File: config.mk
export PLATFORM = asap7
export DESIGN_NAME = alu_result_writer_flat
export DESIGN_NICKNAME = d
export VERILOG_FILES = /design/src/rtl/alu_result_writer_pkg.sv /design/src/rtl/alu_result_writer_if.sv /design/src/rtl/alu_result_writer_fifo.sv /design/src/rtl/alu_result_writer.sv /design/src/flat_wrapper.sv
export SDC_FILE = /design/constraint.sdc
export NUM_CORES = 1
export LEC_CHECK = 0
export ABC_AREA = 1
export BUFFER_PORTS_ARGS = -buffer_cell BUFx3_ASAP7_75t_R
export CORE_MARGIN = 1
export CORE_UTILIZATION = 59
export CORNER = TC
export CTS_CLUSTER_SIZE = 28
export DETAILED_ROUTE_END_ITERATION = 10
export PLACE_DENSITY = 0.81
export SLEW_MARGIN = 20
export SYNTH_ARGS = -nofsm -noshare
export SYNTH_HDL_FRONTEND = slang
export SYNTH_SLANG_ARGS = --single-unit
File: constraint.sdc
# times in ps, capacitances in fF
create_clock -name clk -period 410 [get_ports clk]
set_clock_uncertainty 15 [all_clocks]
set_input_delay 82 -clock clk [delete_from_list [all_inputs] [get_ports clk]]
set_output_delay 82 -clock clk [all_outputs]
set_load 0.5 [all_outputs]
File: src/rtl/alu_result_writer_pkg.sv
// Shared constants and FSM state type for the ALU result writer.
// DATA_W / ADDR_W are the defaults for the result word and RAM address
// widths; GROUP_SIZE words form one group, FIFO_DEPTH groups may be buffered.
package alu_result_pkg;

    localparam int unsigned DATA_W     = 18;
    localparam int unsigned ADDR_W     = 4;
    localparam int unsigned GROUP_SIZE = 4;
    localparam int unsigned FIFO_DEPTH = 2;

    // Encodings kept identical to the legacy localparam values.
    typedef enum logic [1:0] {
        ST_IDLE  = 2'd0,
        ST_WRITE = 2'd1,
        ST_DONE  = 2'd2
    } wr_state_e;

endpackage

File: src/rtl/alu_result_writer_if.sv
// Result RAM write port.
//   ram_we    : write request (master -> slave)
//   ram_addr  : write address (master -> slave)
//   ram_wdata : write data    (master -> slave)
//   ram_ready : RAM accepts the write this cycle (slave -> master)
interface alu_result_writer_if #(
    parameter int unsigned DATA_W = alu_result_pkg::DATA_W,
    parameter int unsigned ADDR_W = alu_result_pkg::ADDR_W
);

    logic              ram_we;
    logic [ADDR_W-1:0] ram_addr;
    logic [DATA_W-1:0] ram_wdata;
    logic              ram_ready;

    modport master (
        output ram_we,
        output ram_addr,
        output ram_wdata,
        input  ram_ready
    );

    modport slave (
        input  ram_we,
        input  ram_addr,
        input  ram_wdata,
        output ram_ready
    );

endinterface

File: src/rtl/alu_result_writer_fifo.sv
// result_group_fifo: two-entry FIFO of result groups {last, 4 x DATA_W}.
// Slot 0 is always the head; a pop shifts slot 1 down. A push in the same
// cycle as a pop may use the slot the pop frees, so a full FIFO still
// accepts a group when its head leaves that cycle.
//   clk, rst   : clock, asynchronous active-low reset
//   push       : store push_data/push_last (ignored when full without pop)
//   pop        : discard the head group
//   head_data  : head group words, element 0 = first word written
//   head_last  : head group is the final group of a matrix
//   full/empty : occupancy status
module result_group_fifo #(
    parameter int unsigned DATA_W = 18
) (
    input  logic                                               clk,
    input  logic                                               rst,
    input  logic                                               push,
    input  logic                                               push_last,
    input  logic [alu_result_pkg::GROUP_SIZE-1:0][DATA_W-1:0]  push_data,
    input  logic                                               pop,
    output logic [alu_result_pkg::GROUP_SIZE-1:0][DATA_W-1:0]  head_data,
    output logic                                               head_last,
    output logic                                               full,
    output logic                                               empty
);

    import alu_result_pkg::*;

    localparam logic [1:0] DEPTH = 2'(FIFO_DEPTH);

    typedef logic [GROUP_SIZE-1:0][DATA_W-1:0] group_t;

    group_t     slot_data [FIFO_DEPTH];
    logic       slot_last [FIFO_DEPTH];
    logic [1:0] count;
    logic       pop_ok;
    logic       push_ok;

    assign empty     = (count == 2'd0);
    assign full      = (count == DEPTH);
    assign pop_ok    = pop && !empty;
    assign push_ok   = push && (!full || pop_ok);
    assign head_data = slot_data[0];
    assign head_last = slot_last[0];

    always_ff @(posedge clk or negedge rst) begin
        if (!rst) begin
            count        <= '0;
            slot_data[0] <= '0;
            slot_data[1] <= '0;
            slot_last[0] <= 1'b0;
            slot_last[1] <= 1'b0;
        end else begin
            if (pop_ok) begin
                slot_data[0] <= slot_data[1];
                slot_last[0] <= slot_last[1];
                slot_data[1] <= '0;
                slot_last[1] <= 1'b0;
            end
            // The write position is the occupancy after the pop; the later
            // assignment overrides the pop's clearing of slot 1.
            if (push_ok) begin
                if (count == 2'd0 || (pop_ok && count == 2'd1)) begin
                    slot_data[0] <= push_data;
                    slot_last[0] <= push_last;
                end else begin
                    slot_data[1] <= push_data;
                    slot_last[1] <= push_last;
                end
            end
            count <= count + {1'b0, push_ok} - {1'b0, pop_ok};
        end
    end

endmodule

File: src/rtl/alu_result_writer.sv
// alu_result_writer: consumer end of the ALU result interface.
// Captures MU1..MU4 one cycle after four_results_ready (the MU values
// settle on the edge that ends the flag cycle), buffers up to two groups
// and writes them one word per accepted cycle to the result RAM at
// address 4g+k. done pulses after the group flagged by all_results_ready
// has been fully written; the address counter then restarts at 0.
//   clk, rst            : clock, asynchronous active-low reset
//   MU1..MU4            : ALU accumulator outputs
//   four_results_ready  : ALU group-complete flag
//   all_results_ready   : ALU last-group flag (qualified by four_results_ready)
//   ram                 : RAM write port (master side)
//   busy                : a group is buffered or the FSM is not idle
//   done                : one-cycle pulse after the final group is written
//   overflow            : sticky, a group was dropped because both slots were full
module alu_result_writer #(
    parameter int unsigned DATA_W = alu_result_pkg::DATA_W,
    parameter int unsigned ADDR_W = alu_result_pkg::ADDR_W
) (
    input  logic                       clk,
    input  logic                       rst,
    input  logic [DATA_W-1:0]          MU1,
    input  logic [DATA_W-1:0]          MU2,
    input  logic [DATA_W-1:0]          MU3,
    input  logic [DATA_W-1:0]          MU4,
    input  logic                       four_results_ready,
    input  logic                       all_results_ready,
    alu_result_writer_if.master        ram,
    output logic                       busy,
    output logic                       done,
    output logic                       overflow
);

    import alu_result_pkg::*;

    typedef logic [GROUP_SIZE-1:0][DATA_W-1:0] group_t;

    wr_state_e         state_q;
    logic [1:0]        k_q;
    logic [ADDR_W-1:0] addr_q;
    logic              cap_pend;
    logic              last_pend;
    logic              overflow_q;

    group_t            head_data;
    logic              head_last;
    logic              fifo_full;
    logic              fifo_empty;
    logic              accept;
    logic              pop;

    assign accept = (state_q == ST_WRITE) && ram.ram_ready;
    assign pop    = accept && (k_q == 2'd3);

    result_group_fifo #(
        .DATA_W (DATA_W)
    ) u_fifo (
        .clk       (clk),
        .rst       (rst),
        .push      (cap_pend),
        .push_last (last_pend),
        .push_data ({MU4, MU3, MU2, MU1}),
        .pop       (pop),
        .head_data (head_data),
        .head_last (head_last),
        .full      (fifo_full),
        .empty     (fifo_empty)
    );

    // Flag capture and sticky overflow. A capture into a full FIFO is only
    // lost when the head is not leaving in the same cycle.
    always_ff @(posedge clk or negedge rst) begin
        if (!rst) begin
            cap_pend   <= 1'b0;
            last_pend  <= 1'b0;
            overflow_q <= 1'b0;
        end else begin
            cap_pend  <= four_results_ready;
            last_pend <= four_results_ready && all_results_ready;
            if (cap_pend && fifo_full && !pop) begin
                overflow_q <= 1'b1;
            end
        end
    end

    // Write sequencer: element index, address counter and state.
    always_ff @(posedge clk or negedge rst) begin
        if (!rst) begin
            state_q <= ST_IDLE;
            k_q     <= '0;
            addr_q  <= '0;
        end else begin
            unique case (state_q)
                ST_IDLE: begin
                    if (!fifo_empty) begin
                        state_q <= ST_WRITE;
                        k_q     <= '0;
                    end
                end
                ST_WRITE: begin
                    if (accept) begin
                        addr_q <= addr_q + ADDR_W'(1);
                        k_q    <= k_q + 2'd1;
                        if (k_q == 2'd3) begin
                            k_q <= '0;
                            // After the pop the FIFO still holds a group if it
                            // was full or a capture lands this same cycle.
                            if (head_last) begin
                                state_q <= ST_DONE;
                            end else if (fifo_full || cap_pend) begin
                                state_q <= ST_WRITE;
                            end else begin
                                state_q <= ST_IDLE;
                            end
                        end
                    end
                end
                ST_DONE: begin
                    addr_q <= '0;
                    if (!fifo_empty) begin
                        state_q <= ST_WRITE;
                        k_q     <= '0;
                    end else begin
                        state_q <= ST_IDLE;
                    end
                end
                default: begin
                    state_q <= ST_IDLE;
                end
            endcase
        end
    end

    // Outputs decode registered state only.
    assign ram.ram_we    = (state_q == ST_WRITE);
    assign ram.ram_addr  = addr_q;
    assign ram.ram_wdata = (state_q == ST_WRITE) ? head_data[k_q] : '0;
    assign done          = (state_q == ST_DONE);
    assign busy          = !fifo_empty || (state_q != ST_IDLE);
    assign overflow      = overflow_q;

endmodule

File: src/flat_wrapper.sv
// flat-port wrapper written by rule: the top's interface ports become plain ports
module alu_result_writer_flat import alu_result_pkg::*;
#(
    parameter int unsigned DATA_W = alu_result_pkg::DATA_W,
    parameter int unsigned ADDR_W = alu_result_pkg::ADDR_W
)
  (clk, rst, MU1, MU2, MU3, MU4, four_results_ready, all_results_ready, busy, done, overflow, ram_ram_we, ram_ram_addr, ram_ram_wdata, ram_ram_ready);
  alu_result_writer_if #(.DATA_W(DATA_W), .ADDR_W(ADDR_W)) ram_i ();
  input  logic clk;
  input  logic rst;
  input  logic [DATA_W-1:0] MU1;
  input  logic [DATA_W-1:0] MU2;
  input  logic [DATA_W-1:0] MU3;
  input  logic [DATA_W-1:0] MU4;
  input  logic four_results_ready;
  input  logic all_results_ready;
  output logic busy;
  output logic done;
  output logic overflow;
  output wire logic [$bits(ram_i.ram_we)-1:0] ram_ram_we;
  output wire logic [$bits(ram_i.ram_addr)-1:0] ram_ram_addr;
  output wire logic [$bits(ram_i.ram_wdata)-1:0] ram_ram_wdata;
  input wire logic [$bits(ram_i.ram_ready)-1:0] ram_ram_ready;
  assign ram_ram_we = ram_i.ram_we;
  assign ram_ram_addr = ram_i.ram_addr;
  assign ram_ram_wdata = ram_i.ram_wdata;
  assign ram_i.ram_ready = ram_ram_ready;
  alu_result_writer #(.DATA_W(DATA_W), .ADDR_W(ADDR_W)) u_core (.clk(clk), .rst(rst), .MU1(MU1), .MU2(MU2), .MU3(MU3), .MU4(MU4), .four_results_ready(four_results_ready), .all_results_ready(all_results_ready), .ram(ram_i), .busy(busy), .done(done), .overflow(overflow));
endmodule
# --- Word-level counts from Yosys, hierarchy flattened ---
# Cells that the tools add are included.
op_classes:
  add_sub_neg: 4
  n_lt_le_gt_ge: 1
  n_eq_ne: 9
  mux: 24
  n_reduce_logical: 24
ops:
  columns: ["operator", "count"]
  rows:
  - ["$mux W144", 2]
  - ["$mux W72", 2]
  - ["$bmux W18 S2", 1]
  - ["$mux W18", 2]
  - ["$mux W2", 9]
  - ["$logic_and A1 B1 Y1", 8]
  - ["$pmux W4 S2", 1]
  - ["$eq A2 B2 Y1 const B", 3]
  - ["$pmux W2 S3", 1]
  - ["$reduce_and A3 Y1", 2]
  - ["$reduce_bool A2 Y1", 3]
  - ["$add A4 B1 Y4 const B", 1]
  - ["$eq A2 B1 Y1 const B", 2]
  - ["$logic_not A2 Y1", 2]
  - ["$logic_or A1 B1 Y1", 4]
  - ["$mux W1", 4]
  - ["$mux W4", 1]
  - ["$ne A2 B1 Y1 const B", 2]
  - ["$ne A2 B2 Y1 const B", 2]
  - ["$pmux W2 S2", 1]
  - ["$logic_not A1 Y1", 3]
  - ["$lt A2 B3 Y1 const B", 1]
  - ["$add A2 B1 Y2", 1]
  - ["$add A2 B1 Y2 const B", 1]
  - ["other kinds (3)", 3]
word_totals:
  register_bits: 159
  input_bits: 77
  out_inout_bits: 26
  elab_cells: 79

# --- Longest topological paths before layout ---
# Gate-level depths: netlist of run 1.
logic_depth:
  word_depth: 8
  depth_mapped: 10

# --- Modules after synthesis ---
# A second synthesis of run 1 with hierarchy kept.
hier_totals:
  cells_unflattened: 1280
  hier_area_um2: 153.586
by_module_without_submodules:
  columns: ["mod", "n_inst", "cells_each", "area_per_inst_um2", "seq_area_each_um2"]
  rows:
  - ["result_group_fifo", 1, 1101, 131.832, 56.104]
  - ["alu_result_writer", 1, 179, 21.753, 4.170]

# --- Worst setup path after synthesis of run 1 ---
# Ideal clock, no wire load.
synth_timing:
  kind: "reg2out"
  start: "reg u_core.state_q[1]"
  end: "out ram_ram_wdata[10]"
  arrival_time_ps: 236.1
  t_required_ps: 313.0
  setup_slack_ps: 76.9
  stages_incl_launch_ff: 6
  cell_sequence: "DFFASRHQNx1 -> INVx2 -> NOR2x2 -> INVx1 -> BUFx2 -> AOI21x1"
synth_via:
  elab_chain_cells: 2
synth_lines:
  columns: ["item", "line", "source"]
  rows:
  - ["start, declared", "alu_result_writer.sv:37", "wr_state_e state_q;"]
  - ["start signal, assigned", "alu_result_writer.sv:88", "state_q <= ST_IDLE;"]
  - ["start signal, assigned", "alu_result_writer.sv:95", "state_q <= ST_WRITE;"]
  - ["start signal, assigned", "alu_result_writer.sv:108", "state_q <= ST_DONE;"]
  - ["$eq A2 B1 Y1", null, null]
  - ["named net ram_ram_we", "flat_wrapper.sv:20", "output wire logic [$bits(ram_i.ram_we)-1:0] ram_ram_we;"]
  - ["$mux W18", "alu_result_writer.sv:136", "assign ram.ram_wdata = (state_q == ST_WRITE) ? head_data[k_q] : '0;"]
  - ["end, declared", "flat_wrapper.sv:22", "output wire logic [$bits(ram_i.ram_wdata)-1:0] ram_ram_wdata;"]
# The timed path passes the listed nets, and every way through them passes these cells.

# --- Worst setup path in the final report of run 1 ---
layout_timing:
  start: "reg u_core.k_q[0]"
  end: "reg u_core.u_fifo.slot_data (netlist bit u_core.u_fifo.head_data[1])"
layout_via:
  elab_chain_cells: 7
  word_cells_on_any_way: 10
  cone_classes: "eq/ne: 1; mux: 3; reduce/logical: 6"
layout_lines:
  columns: ["item", "line", "source"]
  rows:
  - ["start, declared", "alu_result_writer.sv:38", "logic [1:0] k_q;"]
  - ["start signal, assigned", "alu_result_writer.sv:102", "k_q <= k_q + 2'd1;"]
  - ["$eq A2 B2 Y1 *", "alu_result_writer.sv:52", "assign pop = accept && (k_q == 2'd3);"]
  - ["$logic_and A1 B1 Y1 *", "alu_result_writer.sv:52", null]
  - ["$logic_and A1 B1 Y1 *", "alu_result_writer_fifo.sv:40", "assign pop_ok = pop && !empty;"]
  - ["$logic_and A1 B1 Y1", "alu_result_writer_fifo.sv:62", "if (count == 2'd0 || (pop_ok && count == 2'd1)) begin"]
  - ["$logic_or A1 B1 Y1", "alu_result_writer_fifo.sv:62", null]
  - ["$mux W72", "alu_result_writer_fifo.sv:62", null]
  - ["$mux W144 *", "alu_result_writer_fifo.sv:61", "if (push_ok) begin"]
  - ["end, declared", "alu_result_writer_fifo.sv:32", "group_t slot_data [FIFO_DEPTH];"]
# Every way passes the cells marked *; elsewhere a longest branch is shown, timed or not.
# A chain may end at the register's enable or synchronous reset.

==> results.json, run 1 <==
{
  "status": "complete, but fails checks",
  "cts_buffers": 17,
  "max_stage_delay_ps": 78,
  "cts_tree": "done",
  "period_needed_ps": 425,
  "yosys-top-cells-count": "NOR2x1, INVx1, DFFASRHQNx1",
  "cp_max_fo": 88,
  "first_iter_violations": 163,
  "crit_path_top_delay_cell": "DFFASRHQNx1",
  "io_pins": 103,
  "synth_cell_types": 27,
  "yosysMostFrequentCell": "NOR2x1",
  "drive_gt1_share_pct": 12.9,
  "clk_latency_ps": 89,
  "power_density_nw_per_um2": 14800,
  "post-route-period-util_pct": 104,
  "power_mw": 2.66,
  "post-route-drc-count": 0,
  "ff2ff_setup_slack_ps": -15,
  "root_buffer": "BUFx4",
  "vias": 10900,
  "die_area_um2": 335,
  "synth_comb_area_leader": "simple AND/OR/NAND/NOR gates",
  "clock_sinks": 159,
  "critPathTopFamily": "simple AND/OR/NAND/NOR gates",
  "first_pass_iters": 4,
  "syn_area_um2": 157,
  "detail-route-antenna-nets": 0,
  "routed_via_density": 6.65,
  "fin_util_pct": 68.4,
  "synth_top_cell_area_share_pct": 38.4,
  "area_growth_pct": 14.8,
  "min-delay-path-class": "in -> async",
  "rsz0062_at_grt": "true",
  "drt-total-wl_mm": 3.01,
  "post_dp_cell_area_um2": 173,
  "synthAdderAreaFrac_pct": 0,
  "synth_async_sr_flop_share_pct": 100,
  "synth_compound_area_share_pct": 16.2,
  "gr-total-overflow": 0,
  "syn_avg_cell_area_um2": 0.123,
  "fin_area_um2": 180,
  "portBuffers": 102,
  "die_y_um": 18.3,
  "coreArea_um2": 263,
  "cp.depth": 9,
  "slew_violations": 0,
  "required_ps": 458,
  "reg2regPathDepth": 9,
  "num_rows": 60,
  "synth.area.top_cells": "DFFASRHQNx1, NOR2x1, NAND2x1",
  "gp_congestion": 0.548,
  "synthFlopType": "DFFASRHQNx1",
  "synth_seq_area_share_pct": 38.4,
  "max_freq_mhz": 2350,
  "criticalPathCategory": "reg -> reg",
  "path_clk_slew_ps": 17,
  "grt_pass1_vias": 10100,
  "setup_violations": 19,
  "tightest_slew_ps": 284,
  "syn_inst": 1277,
  "htreeDepth": 4,
  "cts_buffer_depth": 2,
  "hold_violations": 0,
  "initial_core_util_pct": 59.6,
  "wire_per_inst_um": 1.83,
  "dp_slack_ps": 42.0,
  "fp.dieW_um": 18.3,
  "synth_largest_area_cell": "DFFASRHQNx1",
  "yosys_register_bits": 159,
  "cp_data_arrival_time_ps": 473,
  "synth_xor_area_share_pct": 0.102,
  "p_leak_nw": 122,
  "grt_max_degree": 89,
  "dp_hpwl_mm": 2.04,
  "grt_first_pass_wirelength_mm": 4.95,
  "hold-worst-slack_ps": 8.69,
  "violations": "setup timing",
  "ir_drop_uv": 10400,
  "groute.usage.overall_pct": 11.0,
  "cp-end-kind": "flip-flop",
  "crit_top_cell": "NOR2x1",
  "slew_headroom_pct": 11.3,
  "critPathBufInv": 2,
  "fin_ws_ps": -15.3,
  "synth_simple_gate_area_share_pct": 33.9,
  "placed_cells": 1597,
  "stdcell_count": 1642,
  "layout.nets": 1586,
  "start_kind": "flip-flop",
  "path_cells": "BUFx3 > NOR2x1 > NAND3x2 > NOR2x1 > OAI21x1 > BUFx24 > NOR2x1 > NOR2x1 > NAND2x1",
  "drv_cap": 0,
  "yosys_warnings": 1,
  "fin_tns_setup_ps": -144,
  "n_antenna_cell": 0
}
==> where the power goes <==
group          leakage (nW)  switching, mW  total, mW  internal (mW)
registers              26.7          0.154      0.894          0.740
logic                  87.6          0.767       1.35          0.585
clock network          7.29          0.198      0.411          0.213
==> flip-flops by register name (all words and copies together) (netlist names) <==
register                 flops
u_core.k_q                   2
u_core.ram.ram_addr          4
u_core.cap_pend              1
u_core.u_fifo.slot_data     72
u_core.overflow              1
u_core.u_fifo.slot_last      1
u_core.u_fifo.count          2
u_core.state_q               2
u_core.u_fifo.head_last      1
u_core.last_pend             1
u_core.u_fifo.head_data     72
==> per-layer routing <==
metal,GRT usage [%],wire (um),part of all wire (%),vias to the layer above
M7,0,0,0,-
M5,2.30,69,2.3,0
M6,0,0,0,0
M4,2.11,308,10,81
M1,-,-,-,4167
M2,27.4,1100,37,5947
M3,22.2,1530,51,731
==> repair_timing <==
| item | CTS | global route |
|---|---|---|
| hold buffers | 4 | 0 |
| gates resized for setup | 7 | 8 |
| hold endpoints to repair | 34 | 0 |
| pin swaps | 0 | 6 |
| setup buffers | 5 | 3 |
| gates cloned | 0 | 1 |
| setup endpoints to repair | 18 | 20 |
==> path summary, 6_finish.rpt <==
| check | from | end |
|---|---|---|
| worst max register to register | u_core.k_q[0] | u_core.u_fifo.head_data[1] |
| worst min-delay path | rst | u_core.u_fifo.slot_data[53] |
| min in group clk | all_results_ready | u_core.last_pend |
| worst max-delay path | u_core.k_q[0] | u_core.u_fifo.head_data[1] |
| worst min register to register | u_core.overflow | u_core.overflow |
| max in group asynchronous | rst | u_core.u_fifo.slot_data[18] |
==> cells by family after synthesis <==
kind of cell	after synthesis
flip-flops	159
AND/OR/NAND/NOR	542
buffers and inverters	319
AO/OA/AOI/OAI	255
XOR/XNOR	1
other	1
==> final cells by class <==
| cell class | instances | area (um2) |
|---|---|---|
| Fill cell | 1402 | 83.2 |
| Multi-Input combinational cell | 798 | 78.9 |
| Sequential cell | 159 | 60.3 |
| Timing Repair Buffer | 139 | 14.6 |
| Inverter | 235 | 10.4 |
| Tie cell | 159 | 6.95 |
| Clock buffer | 20 | 3.89 |
| Tap cell | 120 | 3.50 |
| Clock inverter | 12 | 1.66 |
==> cell usage in the layout (no fill, tap or decap), drive strengths merged, types with 2 or more instances in the layout <==
cell type,Yosys,routed
OA211,2,2
OAI21,5,5
TIEHI,1,159
AO21,149,149
NOR2,302,302
NAND2,156,156
AOI21,94,94
BUF,84,159
NAND3,75,75
OA21,3,3
OR3,3,3
INV,235,245
AND3,3,3
DFFASRHQN,159,159
CKINVDC,0,2
AND2,3,3
Note: power is estimated with default switching activity, not from simulation.
==> run 2, diff against run 1 <==
==> constraint.sdc (replaced) <==
# times in ps, capacitances in fF
create_clock -name clk -period 430 [get_ports clk]
set_clock_uncertainty 15 [all_clocks]
set_input_delay 86 -clock clk [delete_from_list [all_inputs] [get_ports clk]]
set_output_delay 86 -clock clk [all_outputs]
set_load 0.5 [all_outputs]
==> run 2 against run 1 <==
Global-route usage is 0.080 points higher; clock power is 6.1% lower; highest routed layer unchanged; sequential power is 4.8% lower; critical path depth is 3 lower; largest power group unchanged; worst hold slack better by 7.6 ps; the flow now finishes without violations.
==> results.json, run 2 (synthesized netlist as in run 1, its figures left out) <==
{
  "status": "completed",
  "wl_m4_um": 304,
  "ir_drop_uv": 10000,
  "min-delay-path-class": "in -> async",
  "drv_cap": 0,
  "power_density_nw_per_um2": 14000,
  "cts_tree": "done",
  "cts_buffers": 17,
  "required_ps": 329,
  "final_common_cell": "NOR2x1",
  "wire_per_inst_um": 1.86,
  "m2Wirelength_mm": 1.09,
  "drt-total-wl_mm": 3.03,
  "root_buffer": "BUFx4",
  "path_clk_slew_ps": 17,
  "drive_gt1_share_pct": 12.0,
  "regArea_um2": 60.3,
  "grt_pass1_vias": 9902,
  "mostFrequentLayoutCells": "NOR2x1, INVx1, DFFASRHQNx1, TIEHIx1, NAND2x1",
  "gr-total-overflow": 0,
  "power_mw": 2.49,
  "p_leak_nw": 119,
  "criticalPathCategory": "reg -> out",
  "setup_violations": 0,
  "clk_latency_ps": 85,
  "cp_data_arrival_time_ps": 321,
  "max_freq_mhz": 2370,
  "cts_buffer_depth": 2,
  "fin_tns_setup_ps": 0,
  "route.m3.wl_mm": 1.56,
  "period_needed_ps": 422,
  "hold_violations": 0,
  "top_layer": "M5",
  "groute.usage.overall_pct": 11.1,
  "slew_headroom_pct": 19.0,
  "portBuffers": 102,
  "post-route-period-util_pct": 98.2,
  "reg2regPathDepth": 8,
  "tightest_slew_ps": 259,
  "start_kind": "flip-flop",
  "stdcell_count": 1631,
  "fp.dieW_um": 18.3,
  "coreArea_um2": 263,
  "gp_congestion": 0.546,
  "routed_via_density": 6.68,
  "nFillCells": 1425,
  "first_pass_iters": 4,
  "num_rows": 60,
  "area_growth_pct": 13.4,
  "htreeDepth": 4,
  "rsz0062_at_grt": "false",
  "grt_max_degree": 87,
  "cp-end-kind": "primary output",
  "n_antenna_cell": 0,
  "io_pins": 103,
  "first_iter_violations": 285,
  "layout.nets": 1576,
  "placed_cells": 1593,
  "clock_sinks": 159,
  "grt_first_pass_wirelength_mm": 4.94,
  "detail-route-antenna-nets": 0,
  "die_area_um2": 335,
  "post-route-drc-count": 0,
  "dp_hpwl_mm": 2.03,
  "slew_violations": 0,
  "initial_core_util_pct": 59.6,
  "die_y_um": 18.3,
  "multi_input_area_um2": 78.8,
  "cp_max_fo": 34,
  "vias": 10900
}
-- run 2: final timing paths --
check                                               to  slack, ps                   start
max                                   ram_ram_wdata[3]          8           u_core.k_q[0]
min                        u_core.u_fifo.slot_data[53]         16                     rst
max reg2reg                u_core.u_fifo.head_data[34]         10  u_core.u_fifo.count[1]
min reg2reg                            u_core.overflow         55         u_core.overflow
max in group asynchronous  u_core.u_fifo.slot_data[11]        261                     rst
min in group clk                       u_core.cap_pend         21      four_results_ready
-- run 2: worst max-delay path, cell delays in order, from the launching register on --
cell and delay, ps:
DFFASRHQNx1 64, INVx1 25, BUFx6f 36, AO21x1 32, AO21x1 29, AOI21x1 17, BUFx3 22
-- run 2: cell type report --
cell class | instances | share of cell area (%)
Inverter | 235 | 5.81
Tap cell | 120 | 1.97
Clock inverter | 8 | 0.369
Clock buffer | 23 | 2.44
Multi-Input combinational cell | 798 | 44.2
Timing Repair Buffer | 129 | 7.40
Tie cell | 159 | 3.91
Sequential cell | 159 | 33.9
-- run 2: per-layer routing --
metal	global-route usage [%]	vias up
M7	0	-
M6	0	0
M5	2.37	0
M4	2.61	88
M3	22.6	700
M2	26.9	5959
M1	-	4147
-- run 2: where the power goes --
group | switching (mW) | internal [mW]
registers | 0.144 | 0.706
logic | 0.727 | 0.531
clock network | 0.172 | 0.213
-- run 2: through the flow --
| step | hold WS [ps] | util, % | cell area [um2] | setup slack, ps |
|---|---|---|---|---|
| after floorplan | 49.8 | - | 164 | 92.9 |
| after global placement | 53.7 | 65.5 | 172 | 65.9 |
| after detailed placement | 55.5 | 65.5 | 172 | 53.8 |
| after CTS | 1.83 | 67.5 | 178 | 2.31 |
| after global routing | 17.2 | 67.6 | 178 | 1.32 |
| final | 16.3 | 67.6 | 178 | 7.74 |
-- run 2: repair_timing --
item	CTS	global route
hold buffers	1	2
resized for setup	0	4
gates cloned	0	0
setup endpoints to repair	17	18
setup buffers	3	1
endpoints found under the hold margin	1	2
